==> config.mk <==
export PLATFORM = ihp-sg13g2
export DESIGN_NAME = mem_spi_flash_responder
export DESIGN_NICKNAME = d
export VERILOG_FILES = /design/src/rtl/mem_spi_flash_responder.sv
export SDC_FILE = /design/constraint.sdc
export NUM_CORES = 2
export LEC_CHECK = 0
export BUFFER_PORTS_ARGS = -buffer_cell sg13g2_buf_2
export CORE_UTILIZATION = 66
export DETAILED_ROUTE_END_ITERATION = 7
export PLACE_DENSITY = 0.86
export SLEW_MARGIN = 40
export SYNTH_ARGS = -nofsm -noshare
export SYNTH_HDL_FRONTEND = slang
export SYNTH_SLANG_ARGS = --single-unit
==> constraint.sdc <==
create_clock -name clk -period 3.5 [get_ports clk]
set_input_delay 0.175 -clock clk [delete_from_list [all_inputs] [get_ports clk]]
set_output_delay 0.175 -clock clk [all_outputs]
set_load 0.02 [all_outputs]
==> src/rtl/mem_spi_flash_responder.sv <==
// SPI/QSPI NOR-flash target: oversamples the controller pins on clk, decodes a
// Winbond-style command subset and serves reads/programs from a byte array.
module mem_spi_flash_responder #(
  parameter int ADDR_BITS    = 8,
  parameter bit QE_INIT      = 1'b0,
  parameter int DUMMY_CYCLES = 8
) (
  input  logic       clk,
  input  logic       rst,
  input  logic       in_cs_n,
  input  logic       in_sclk,
  input  logic [3:0] in_io,
  output logic [3:0] out_io,
  output logic [3:0] out_io_oe,
  output logic       out_qe,
  output logic       out_wel
);
  localparam int DEPTH = 1 << ADDR_BITS;
  localparam logic [ADDR_BITS-1:0] PMASK = ADDR_BITS'(255);

  typedef enum logic [3:0] {
    S_IDLE, S_CMD, S_ADDR, S_DUMMY, S_RDATA, S_QDATA, S_SRDATA, S_SRWR, S_PGDATA, S_IGNORE
  } state_t;

  logic [5:0] s1_q, s2_q;
  logic       cs_prev_q, sclk_prev_q;
  logic       cs_n_s, cs_rise, cs_fall, sck_rise, sck_fall, mosi, unused_io;

  // CS chain resets low so a select held across reset is never seen as a new command
  always_ff @(posedge clk) begin
    if (rst) begin
      s1_q        <= '0;
      s2_q        <= '0;
      cs_prev_q   <= 1'b0;
      sclk_prev_q <= 1'b0;
    end else begin
      s1_q        <= {in_cs_n, in_sclk, in_io};
      s2_q        <= s1_q;
      cs_prev_q   <= s2_q[5];
      sclk_prev_q <= s2_q[4];
    end
  end

  assign cs_n_s    = s2_q[5];
  assign mosi      = s2_q[0];
  assign unused_io = ^s2_q[3:1];
  assign cs_rise   = cs_n_s & ~cs_prev_q;
  assign cs_fall   = ~cs_n_s & cs_prev_q;
  assign sck_rise  = ~cs_n_s & s2_q[4] & ~sclk_prev_q;
  assign sck_fall  = ~cs_n_s & ~s2_q[4] & sclk_prev_q;

  state_t                 state_q, state_d;
  logic [7:0]             cnt_q, cnt_d, shin_q, shin_d, txsh_q, txsh_d, cmd_q, cmd_d;
  logic [ADDR_BITS-1:0]   addr_q, addr_d;
  logic [2:0]             txcnt_q, txcnt_d;
  logic [3:0]             io_q, io_d;
  logic                   wel_q, wel_d, qe_q, qe_d;
  logic [7:0]             mem_q [DEPTH];
  logic [7:0]             byte_in, rd_byte;
  logic                   mem_we, erase;

  always_ff @(posedge clk) begin
    if (rst) begin
      state_q <= S_IDLE;
      cnt_q   <= '0;
      shin_q  <= '0;
      txsh_q  <= '0;
      cmd_q   <= '0;
      addr_q  <= '0;
      txcnt_q <= '0;
      io_q    <= '0;
      wel_q   <= 1'b0;
      qe_q    <= QE_INIT;
    end else begin
      state_q <= state_d;
      cnt_q   <= cnt_d;
      shin_q  <= shin_d;
      txsh_q  <= txsh_d;
      cmd_q   <= cmd_d;
      addr_q  <= addr_d;
      txcnt_q <= txcnt_d;
      io_q    <= io_d;
      wel_q   <= wel_d;
      qe_q    <= qe_d;
    end
  end

  always_ff @(posedge clk) begin
    if (rst || erase) begin
      for (int i = 0; i < DEPTH; i++) mem_q[i] <= 8'hFF;
    end else if (mem_we) begin
      mem_q[addr_q] <= mem_q[addr_q] & byte_in;
    end
  end

  always_comb begin
    state_d = state_q;
    cnt_d   = cnt_q;
    shin_d  = shin_q;
    txsh_d  = txsh_q;
    cmd_d   = cmd_q;
    addr_d  = addr_q;
    txcnt_d = txcnt_q;
    io_d    = io_q;
    wel_d   = wel_q;
    qe_d    = qe_q;
    mem_we  = 1'b0;
    erase   = 1'b0;
    byte_in = {shin_q[6:0], mosi};
    rd_byte = (state_q == S_SRDATA) ? {6'b0, (cmd_q == 8'h05) ? wel_q : qe_q, 1'b0}
                                    : mem_q[addr_q];
    // cmd_q holds only fully received opcodes, so CS-rise effects need no state check
    if (cs_rise) begin
      state_d = S_IDLE;
      cmd_d   = '0;
      io_d    = '0;
      case (cmd_q)
        8'h06:                      wel_d = 1'b1;
        8'h04, 8'h31, 8'h02:        wel_d = 1'b0;
        8'hC7, 8'h60: if (wel_q) begin
          erase = 1'b1;
          wel_d = 1'b0;
        end
        default: ;
      endcase
    end else if (state_q == S_IDLE) begin
      if (cs_fall) begin
        state_d = S_CMD;
        cnt_d   = '0;
        cmd_d   = '0;
      end
    end else if (sck_rise) begin
      shin_d = byte_in;
      cnt_d  = cnt_q + 8'd1;
      case (state_q)
        S_CMD: if (cnt_q == 8'd7) begin
          cmd_d   = byte_in;
          cnt_d   = '0;
          txcnt_d = '0;
          case (byte_in)
            8'h05, 8'h35: state_d = S_SRDATA;
            8'h31:        state_d = S_SRWR;
            8'h03:        state_d = S_ADDR;
            8'h6B:        state_d = qe_q ? S_ADDR : S_IGNORE;
            8'h02:        state_d = wel_q ? S_ADDR : S_IGNORE;
            default:      state_d = S_IGNORE;
          endcase
        end
        S_ADDR: begin
          addr_d = ADDR_BITS'({addr_q, mosi});
          if (cnt_q == 8'd23) begin
            cnt_d   = '0;
            txcnt_d = '0;
            case (cmd_q)
              8'h03:   state_d = S_RDATA;
              8'h6B:   state_d = (DUMMY_CYCLES == 0) ? S_QDATA : S_DUMMY;
              default: state_d = S_PGDATA;
            endcase
          end
        end
        S_DUMMY: if (cnt_q == 8'(DUMMY_CYCLES - 1)) state_d = S_QDATA;
        S_SRWR: if (cnt_q == 8'd7) begin
          if (wel_q) qe_d = byte_in[1];
          state_d = S_IGNORE;
        end
        S_PGDATA: if (cnt_q == 8'd7) begin
          mem_we = 1'b1;
          cnt_d  = '0;
          addr_d = (addr_q & ~PMASK) | ((addr_q + ADDR_BITS'(1)) & PMASK);
        end
        default: ;
      endcase
    end else if (sck_fall) begin
      case (state_q)
        S_RDATA, S_SRDATA: begin
          txcnt_d = txcnt_q + 3'd1;
          if (txcnt_q == 3'd0) begin
            io_d   = {2'b0, rd_byte[7], 1'b0};
            txsh_d = {rd_byte[6:0], 1'b0};
            if (state_q == S_RDATA) addr_d = addr_q + ADDR_BITS'(1);
          end else begin
            io_d   = {2'b0, txsh_q[7], 1'b0};
            txsh_d = {txsh_q[6:0], 1'b0};
          end
        end
        S_QDATA: begin
          txcnt_d = {2'b0, ~txcnt_q[0]};
          if (!txcnt_q[0]) begin
            io_d   = mem_q[addr_q][7:4];
            txsh_d = {mem_q[addr_q][3:0], 4'b0};
            addr_d = addr_q + ADDR_BITS'(1);
          end else begin
            io_d   = txsh_q[7:4];
          end
        end
        default: ;
      endcase
    end
  end

  always_comb begin
    case (state_q)
      S_RDATA, S_SRDATA: out_io_oe = 4'b0010;
      S_QDATA:           out_io_oe = 4'b1111;
      default:           out_io_oe = 4'b0000;
    endcase
  end

  assign out_io  = io_q;
  assign out_qe  = qe_q;
  assign out_wel = wel_q;
endmodule

==> ihp-sg13g2_excerpts/config.mk <==
# Some lines of ihp-sg13g2/config.mk
# A value set with ?= is a default, which the design's own settings replace.
export DONT_USE_CELLS += \
sg13g2_lgcp_1 \
sg13g2_sighold \
sg13g2_slgcp_1 \
sg13g2_dfrbp_2
export IO_PLACER_V ?= Metal2
export IO_PLACER_H ?= Metal3
export MIN_ROUTING_LAYER    ?= Metal2
export MAX_ROUTING_LAYER    ?= Metal5
==> ihp-sg13g2_excerpts/tech.lef <==
# Some lines of ihp-sg13g2/lef/sg13g2_tech.lef
LAYER Metal2
  TYPE ROUTING ;
  DIRECTION VERTICAL ;
  PITCH 0.48 ;
  WIDTH 0.20 ;
END Metal2
LAYER Metal3
  TYPE ROUTING ;
  DIRECTION HORIZONTAL ;
  PITCH 0.42 ;
  WIDTH 0.20 ;
END Metal3
LAYER Metal4
  TYPE ROUTING ;
  DIRECTION VERTICAL ;
  PITCH 0.48 ;
  WIDTH 0.20 ;
END Metal4
LAYER Metal5
  TYPE ROUTING ;
  DIRECTION HORIZONTAL ;
  PITCH 0.42 ;
  WIDTH 0.20 ;
END Metal5
# Some lines of ihp-sg13g2/lef/sg13g2_stdcell.lef
SITE CoreSite
  CLASS CORE ;
  SIZE 0.48 BY 3.78 ;
END CoreSite
==> ihp-sg13g2_excerpts/setRC.tcl <==
# Some lines of ihp-sg13g2/setRC.tcl
# Resistance in kohm and capacitance in pF, per um of wire. Final timing uses extracted values instead.
set_layer_rc -layer Metal2 -resistance 2.53519E-03 -capacitance 1.69121E-04
set_layer_rc -layer Metal3 -resistance 1.54329E-03 -capacitance 1.82832E-04
set_layer_rc -layer Metal4 -resistance 6.31424E-04 -capacitance 1.66454E-04
set_layer_rc -layer Metal5 -resistance 6.84051E-04 -capacitance 8.57431E-05
set_wire_rc -signal -resistance 2.07259E-03 -capacitance 1.73072E-04
set_wire_rc -clock -resistance 2.48603E-03 -capacitance 1.44812E-04
==> ihp-sg13g2_excerpts/cells.lib <==
/* Parts of the Liberty data used for synthesis and timing (excerpt, values as in the source). It
   holds, for a selection of cell families, the type with the most total area after synthesis. It
   also covers part of the worst setup path after synthesis. Some of that path's arcs have their
   delay table, with only the index points near the path's slews and loads. Where several tables fit
   an arc's edges, the slowest sets its delay; tables that set no delay on this path are left out.
   Further tables are examples, with their first few index points only. Everything else is left out.
   */
/* ihp-sg13g2/lib/sg13g2_stdcell_typ_1p20V_25C.lib */
library (sg13g2_stdcell_typ_1p20V_25C) {
  delay_model : table_lookup;
  capacitive_load_unit (1,pf);
  leakage_power_unit : "1pW";
  time_unit : "1ns";
  voltage_unit : "1V";
  nom_temperature : 25;
  nom_voltage : 1.2;
  operating_conditions (sg13g2_stdcell_typ_1p20V_25C) {
    process : 1;
    temperature : 25;
    voltage : 1.2;
  }
  power_lut_template (POWER_7x7ds1) {
    variable_1 : input_transition_time;
    variable_2 : total_output_net_capacitance;
  }
  lu_table_template (TIMING_DELAY_7x7ds1) {
    variable_1 : input_net_transition;
    variable_2 : total_output_net_capacitance;
  }
  power_lut_template (passive_POWER_7x1ds1) {
    variable_1 : input_transition_time;
  }
  cell (sg13g2_a21oi_1) {
    area : 9.072;
    cell_leakage_power : 114.477;
    pin (Y) {
      direction : "output";
      function : "!((A1*A2)+B1)";
    }
    pin (A1) {
      direction : "input";
      capacitance : 0.00301392;
      rise_capacitance : 0.00298592;
      fall_capacitance : 0.00304192;
    }
    pin (A2) {
      direction : "input";
      capacitance : 0.00304949;
      rise_capacitance : 0.00309582;
      fall_capacitance : 0.00300316;
    }
    pin (B1) {
      direction : "input";
      capacitance : 0.00287829;
      rise_capacitance : 0.0029488;
      fall_capacitance : 0.00280779;
    }
  }
  cell (sg13g2_a22oi_1) {
    area : 10.8486;
    pin (Y) {
      direction : "output";
      function : "!((A1*A2)+(B1*B2))";
      timing () {
        related_pin : "A2";
        timing_sense : negative_unate;
        timing_type : combinational;
        when : "(A1 * B1)";
        cell_fall (TIMING_DELAY_7x7ds1) {
          index_1 ("0.0186, 0.0966, 0.174");
          index_2 ("0.001, 0.0234");
          values ( \
            "0.0483823, 0.143352", \
            "0.0785711, 0.180684", \
            "0.0991092, 0.213344" \
          );
        }
      }
    }
    pin (A1) {
      direction : "input";
      capacitance : 0.00310361;
      rise_capacitance : 0.00308057;
      fall_capacitance : 0.00312665;
    }
    pin (A2) {
      direction : "input";
      capacitance : 0.00309569;
      rise_capacitance : 0.00314706;
      fall_capacitance : 0.00304433;
    }
    pin (B1) {
      direction : "input";
      capacitance : 0.00303787;
      rise_capacitance : 0.00317505;
      fall_capacitance : 0.0029007;
    }
    pin (B2) {
      direction : "input";
      capacitance : 0.00301539;
      rise_capacitance : 0.00307879;
      fall_capacitance : 0.002952;
    }
  }
  cell (sg13g2_buf_16) {
    area : 45.36;
    pin (X) {
      direction : "output";
      function : "A";
      timing () {
        related_pin : "A";
        timing_sense : positive_unate;
        timing_type : combinational;
        cell_rise (TIMING_DELAY_7x7ds1) {
          index_1 ("0.0186, 0.0966");
          index_2 ("0.001, 0.3744, 0.624");
          values ( \
            "0.0559696, 0.129942, 0.174003", \
            "0.09361, 0.168776, 0.212744" \
          );
        }
      }
    }
    pin (A) {
      direction : "input";
      capacitance : 0.0170499;
      rise_capacitance : 0.0173358;
      fall_capacitance : 0.016764;
    }
  }
  cell (sg13g2_buf_8) {
    area : 23.5872;
    cell_leakage_power : 692.69;
    pin (X) {
      direction : "output";
      function : "A";
    }
    pin (A) {
      direction : "input";
      capacitance : 0.00856578;
      rise_capacitance : 0.00870885;
      fall_capacitance : 0.00842272;
    }
  }
  cell (sg13g2_dfrbpq_1) {
    area : 48.9888;
    cell_leakage_power : 510.516;
    pin (Q) {
      direction : "output";
      function : "IQ";
      timing () {
        related_pin : "CLK";
        timing_sense : non_unate;
        timing_type : rising_edge;
        cell_rise (TIMING_DELAY_7x7ds1) {
          index_1 ("0.0186, 0.0966");
          index_2 ("0.001, 0.0234");
          values ( \
            "0.156312, 0.221556", \
            "0.193883, 0.259702" \
          );
        }
      }
    }
    pin (CLK) {
      direction : "input";
      capacitance : 0.00276968;
      rise_capacitance : 0.00296935;
      fall_capacitance : 0.00253673;
      internal_power () {
        rise_power (passive_POWER_7x1ds1) {
          index_1 ("0.0186, 0.0966, 0.174");
          values ( \
            "0.0110468, 0.0106605, 0.0106869" \
          );
        }
      }
    }
    pin (D) {
      direction : "input";
      capacitance : 0.00141962;
      rise_capacitance : 0.00140953;
      fall_capacitance : 0.00142972;
    }
    pin (RESET_B) {
      direction : "input";
      capacitance : 0.00508666;
      rise_capacitance : 0.00509659;
      fall_capacitance : 0.00507838;
    }
    ff (IQ,IQN) {
      clear : "RESET_B'";
      clocked_on : "CLK";
      next_state : "D";
    }
  }
  cell (sg13g2_mux4_1) {
    area : 38.1024;
    cell_leakage_power : 464.975;
    pin (X) {
      direction : "output";
      function : "(A0*(!S0*!S1))+(A1*(S0*!S1))+(A2*(!S0*S1))+(A3*(S0*S1))";
      timing () {
        related_pin : "A1";
        timing_sense : positive_unate;
        timing_type : combinational;
        cell_rise (TIMING_DELAY_7x7ds1) {
          index_1 ("0.0966, 0.174, 0.3294");
          index_2 ("0.001, 0.0234, 0.039");
          values ( \
            "0.16857, 0.248164, 0.293081", \
            "0.196474, 0.276974, 0.322002", \
            "0.240607, 0.323754, 0.368851" \
          );
        }
      }
      internal_power () {
        related_pin : "S1";
        rise_power (POWER_7x7ds1) {
          index_1 ("0.0186, 0.0966, 0.174");
          index_2 ("0.001, 0.0234, 0.039");
          values ( \
            "0.00743647, 0.00773567, 0.00778137", \
            "0.00772987, 0.00809227, 0.00811607", \
            "0.00800182, 0.00827592, 0.00834792" \
          );
        }
      }
    }
    pin (A0) {
      direction : "input";
      capacitance : 0.0027824;
      rise_capacitance : 0.00282588;
      fall_capacitance : 0.00273892;
    }
    pin (A1) {
      direction : "input";
      capacitance : 0.00275974;
      rise_capacitance : 0.00280055;
      fall_capacitance : 0.00271894;
    }
    pin (A2) {
      direction : "input";
      capacitance : 0.00278105;
      rise_capacitance : 0.0028228;
      fall_capacitance : 0.0027393;
    }
    pin (A3) {
      direction : "input";
      capacitance : 0.00284281;
      rise_capacitance : 0.00288339;
      fall_capacitance : 0.00280222;
    }
    pin (S0) {
      direction : "input";
      capacitance : 0.00824878;
      rise_capacitance : 0.00983066;
      fall_capacitance : 0.0066669;
    }
    pin (S1) {
      direction : "input";
      capacitance : 0.00501805;
      rise_capacitance : 0.0050733;
      fall_capacitance : 0.0049628;
    }
  }
  cell (sg13g2_nor3_1) {
    area : 9.072;
    cell_leakage_power : 95.0841;
    pin (Y) {
      direction : "output";
      function : "!(A+B+C)";
    }
    pin (A) {
      direction : "input";
      capacitance : 0.00301098;
      rise_capacitance : 0.00297013;
      fall_capacitance : 0.00305182;
    }
    pin (B) {
      direction : "input";
      capacitance : 0.00302226;
      rise_capacitance : 0.00301265;
      fall_capacitance : 0.00303188;
    }
    pin (C) {
      direction : "input";
      capacitance : 0.00289876;
      rise_capacitance : 0.00297618;
      fall_capacitance : 0.00282134;
    }
  }
}
# Cells and area after synthesis, for the excerpt's cell types
[synth_cell_usage] lib_cell="dfrbpq_1" n=2115 total_area_um2=103611.3
[synth_cell_usage] lib_cell="mux4_1" n=492 total_area_um2=18746.4
[synth_cell_usage] lib_cell="nor3_1" n=1943 total_area_um2=17626.9
[synth_cell_usage] lib_cell="buf_8" n=672 total_area_um2=15850.6
[synth_cell_usage] lib_cell="a21oi_1" n=1643 total_area_um2=14905.3
[synth_cell_usage] lib_cell="buf_16" n=307 total_area_um2=13925.5
[synth_cell_usage] lib_cell="a22oi_1" n=115 total_area_um2=1247.6
[synth_cell_usage] lib_cell="other types (36)" n=2253 total_area_um2=25982.2
[synth_cell_usage] lib_cell="all cells" n=9540 total_area_um2=211895.8

# Slew, load and delay along the worst setup path after synthesis
# Ideal clock, no wire load.
[synth_path_start] path_kind="register to register" launch_clk_at_ns=0.0000
[synth_arcs] lib_cell="dfrbpq_1" arc="CLK to Q" edges="rise to rise" input_transition_ns=0.0000 fanout=1 output_load_pF=0.0173 cell_delay_ns=0.1948
[synth_arcs] lib_cell="buf_16" arc="A to X" edges="rise to rise" input_transition_ns=0.0798 fanout=3 output_load_pF=0.0434 cell_delay_ns=0.0940
[synth_arcs] lib_cell="buf_16" arc="A to X" edges="rise to rise" input_transition_ns=0.0274 fanout=7 output_load_pF=0.1214 cell_delay_ns=0.0841
[synth_arcs] lib_cell="buf_16" arc="A to X" edges="rise to rise" input_transition_ns=0.0441 fanout=9 output_load_pF=0.1062 cell_delay_ns=0.0892
[synth_arcs] lib_cell="mux2_2" arc="S to X" edges="rise to fall" input_transition_ns=0.0410 fanout=2 output_load_pF=0.0061 cell_delay_ns=0.1783
[synth_arcs] lib_cell="a221oi_1" arc="A2 to Y" edges="fall to rise" input_transition_ns=0.0415 fanout=1 output_load_pF=0.0030 cell_delay_ns=0.1452
[synth_arcs] lib_cell="nor4_1" arc="C to Y" edges="rise to fall" input_transition_ns=0.1075 fanout=1 output_load_pF=0.0028 cell_delay_ns=0.0672
[synth_arcs] lib_cell="a221oi_1" arc="C1 to Y" edges="fall to rise" input_transition_ns=0.0404 fanout=1 output_load_pF=0.0028 cell_delay_ns=0.0823
[synth_arcs] lib_cell="mux4_1" arc="A1 to X" edges="rise to rise" input_transition_ns=0.1065 fanout=1 output_load_pF=0.0032 cell_delay_ns=0.1798
[synth_arcs] lib_cell="a22oi_1" arc="A2 to Y" edges="rise to fall" input_transition_ns=0.0359 fanout=1 output_load_pF=0.0054 cell_delay_ns=0.0738
[synth_arcs] lib_cell="nor4_2" arc="D to Y" edges="fall to rise" input_transition_ns=0.0614 fanout=3 output_load_pF=0.0085 cell_delay_ns=0.1213
[synth_arcs] lib_cell="nand2b_2" arc="A_N to Y" edges="rise to rise" input_transition_ns=0.1359 fanout=1 output_load_pF=0.0173 cell_delay_ns=0.1456
[synth_arcs] lib_cell="buf_16" arc="A to X" edges="rise to rise" input_transition_ns=0.0559 fanout=4 output_load_pF=0.0693 cell_delay_ns=0.0876
[synth_arcs] lib_cell="buf_16" arc="A to X" edges="rise to rise" input_transition_ns=0.0326 fanout=7 output_load_pF=0.1214 cell_delay_ns=0.0866
[synth_arcs] lib_cell="buf_16" arc="A to X" edges="rise to rise" input_transition_ns=0.0442 fanout=10 output_load_pF=0.0576 cell_delay_ns=0.0796
[synth_arcs] lib_cell="a21oi_2" arc="A1 to Y" edges="rise to fall" input_transition_ns=0.0293 fanout=1 output_load_pF=0.0014 cell_delay_ns=0.0408
[synth_capture] arrival_time_ns=1.7505 t_required_ns=3.3756 path_slack_ns=1.6251

==> metrics.yaml <==
outcome: "finished, violations left"
violations: "max-fanout violations"
hp-start: "in_io[0]"
tightest_slew_ps: 856
hp-class: "input port to register"
drv_fanout: 1
min_period_over_period_pct: 99.8
cts_htree_levels: 6
r2r-end: "mem_q[195][1]"
finalPower_w: 0.0534
gp_congestion: 0.559
wl_per_cell_um: 39.3
crit_type: "register to register"
root_buffer: "buf_16"
cp_slowest_cell: "a221oi_1"
synthFlopType: "dfrbpq_1"
vdd_ir_drop_max_mv: 7.11
syn2layout_area_growth_pct: 6.88
netlist_top_cells_area: "dfrbpq_1 49%, mux4_1 8.8%, nor3_1 8.3%, buf_8 7.5%, a21oi_1 7.0%"
tritoncts.num_buffers: 346
crit_arrival_ps: 3810
cts.clk_slew.worst_paths_ps: 20
die_w_um: 602
clock_latency_ps: 470
ys_seq_area_share_pct: 48.9
drive_above_1_share_pct: 13.5
grt_pass1_vias: 87655
taps: 0
io_pins: 18
setup_viol: 0
min_period_ps: 3490
dp_hpwl_mm: 351
pwr_density_cell_nw_per_um2: 236
maxSlewHeadroom_pct: 65.9
fin_nets: 12458
synth_cell_types: 43
coreArea_um2: 319000
cp_cell_sequence: "buf_2, buf_1, and2_2, a22oi_1, a21oi_1, a221oi_1, nand4_1, a22oi_1, or2_1, buf_4, buf_4, buf_1, a21oi_1"
hold_viol_final: 0
grt_overflow: 0
r2r_slack_ps: 7
end_kind: "register"
power_leakage_nw: 7630
yosys.area.top_type: "dfrbpq_1"
wl_mm: 490
initial_core_util_pct: 66.5
netlist.area_leader.share_pct: 48.9
dieArea_um2: 362000
crit_required_ps: 3820
cp_slowest_stage_delay_ps: 400
place_area_um2: 209000
vias: 91635
cts_tree: "built"
maxCapViolCount: 0
min_to: "s1_q[0]"
antenna_found_initial: 0
clock_skew_ps: 23.6
drtPass1Iterations: 5
drc: 0
start_kind: "register"
hold_depth: 3
numClockSinks: 2115
die_y_um: 602
rr_worst_depth: 13
path_max_fanout: 8
grt_setup_unrepaired: "false"
drv_slew: 0
yosys_register_bits: 2115
syn_avg_cell_area_um2: 22.2
postSynthCellCount: 9540
postRouteAntennaNets: 0
syn_area_um2: 212000
drt_iter0_markers: 9949
fillCellCount: 11981
grt_usage_pct: 16.8
cts.path.max_buffers: 4
yosys_warnings: 1
viasPerCell: 7.34
port_buffers: 14
postLayoutCellArea_um2: 226000
grt_pass1_wl_mm: 715
grt_start_max_net_pins: 17
rows: 149
max_freq_ghz: 0.286
worst max-delay path by stage:
stage                     to  slack, ps  cells past startpoint
2_1_floorplan   mem_q[35][5]       1630                     15
3_3_place_gp   mem_q[239][6]        130                     14
3_5_place_dp   mem_q[225][7]        -40                     16
4_1_cts        mem_q[106][4]         10                     15
5_1_grt        mem_q[235][4]          2                     15
6_report       mem_q[195][1]          7                     13
registers in the layout, indices dropped and copies added, names as in the netlist, 4 cells and up, named ones only:
register,flops
shin_q,7
addr_q,8
state_q,4
mem_q,2048
cnt_q,8
txsh_q,7
cmd_q,8
out_io,4
cell type report:
type                            count  area (um2)  share of cell area, %
Timing Repair Buffer             1816       16000                   7.05
Antenna cell                        2        10.9                0.00481
Clock buffer                      373       16900                   7.47
Inverter                           40         234                  0.103
Clock inverter                      2        16.3                0.00721
Multi-Input combinational cell   6016       74400                   32.8
Tie cell                         2115       15300                   6.78
Sequential cell                  2115      104000                   45.8
routing by layer:
layer   vias up  track usage, %  wire (um)
Metal5        -           0.326       4700
Metal2    44006            40.5     223000
Metal3     6631            24.5     199000
Metal4      345            3.73      63100
Metal1    40653               -          -
critical path: cells and delay by family (launching register included):
kind / cells / cell delay, ps
simple gates: 3 / 840
compound gates: 5 / 1160
flops: 1 / 290
buf+inv: 5 / 1030
power by group:
| part | internal (W) | switching, W |
|---|---|---|
| Clock | 0.0155 | 0.00778 |
| Sequential | 0.0293 | 0.00000554 |
| Combinational | 0.000118 | 0.000661 |
| Total | 0.0450 | 0.00844 |
Yosys cell counts, types with 2 or more instances:
master       n
a21o_1      14
a21oi_1   1643
a21oi_2    473
a221oi_1    57
a22oi_1    115
and2_1      27
and3_1      11
and4_1       6
buf_1      104
buf_16     307
buf_2      175
buf_4      110
buf_8      672
dfrbpq_1  2115
inv_1       35
inv_2        3
inv_4        2
mux2_1     109
mux4_1     492
nand2_1    127
nand2_2      6
nand2b_1    84
nand3_1     70
nand3b_1     2
nand4_1     26
nor2_1     196
nor2_2     208
nor2b_1     44
nor2b_2      4
nor3_1    1943
nor3_2     161
nor4_1      32
nor4_2       5
o21ai_1    122
or2_1       18
or3_1        8
or4_1        7
xor2_1       2
what timing repair did:
action,CTS,global route
endpoints found under the setup margin,52,379
gates resized for setup,4,14
pin swaps,0,3
endpoints found under the hold margin,19,0
hold buffers,4,0
setup buffers,0,9
placed cells by master, fill, tap and decap left out, types with 6 or more instances in the layout:
master	Yosys	routed
o21ai_1	122	122
buf_4	110	85
buf_1	104	1376
or4_1	7	7
or2_1	18	17
nand2_2	6	6
a21oi_2	473	473
mux4_1	492	492
mux2_1	109	109
dfrbpq_1	2115	2113
nor4_2	5	7
nor3_2	161	161
tiehi	1	2115
nand4_1	26	26
nor2b_1	44	44
nand2b_1	84	83
and4_1	6	6
nand2_1	127	127
and2_1	27	26
buf_8	672	88
nand3_1	70	70
a221oi_1	57	57
nor2_2	208	208
a22oi_1	115	115
nor2_1	196	196
buf_16	307	379
nor3_1	1943	1943
inv_1	35	36
and3_1	11	11
a21o_1	14	14
a21oi_1	1643	1643
buf_2	175	257
nor4_1	32	30
or3_1	8	8
stage by stage:
stage               utilization [%]  setup slack, ps  setup TNS, ps  hold slack, ps  instances
global placement               65.7              129              0             256      12085
CTS                            71.0             12.3              0             111      12468
global route                   71.0             2.25              0             139      12477
detailed placement             65.7            -37.9           -149             257      12089
finish                         71.1             6.70              0             251      12479
floorplan                         -             1630              0             246      11654
logic make-up (layout without fill, tap and decap cells):
logic type,after synthesis,after routing,synth area share [%]
AO/OA/AOI/OAI,2425,2425,11.9
XOR/XNOR,2,2,0.0137
buffers and inverters,1408,2231,16.0
flip-flops,2115,2115,48.9
multiplexers,602,602,9.79
other,1,2117,0.00343
AND/OR/NAND/NOR,2987,2987,13.4
No activity file was read; power rests on OpenSTA's default activity.
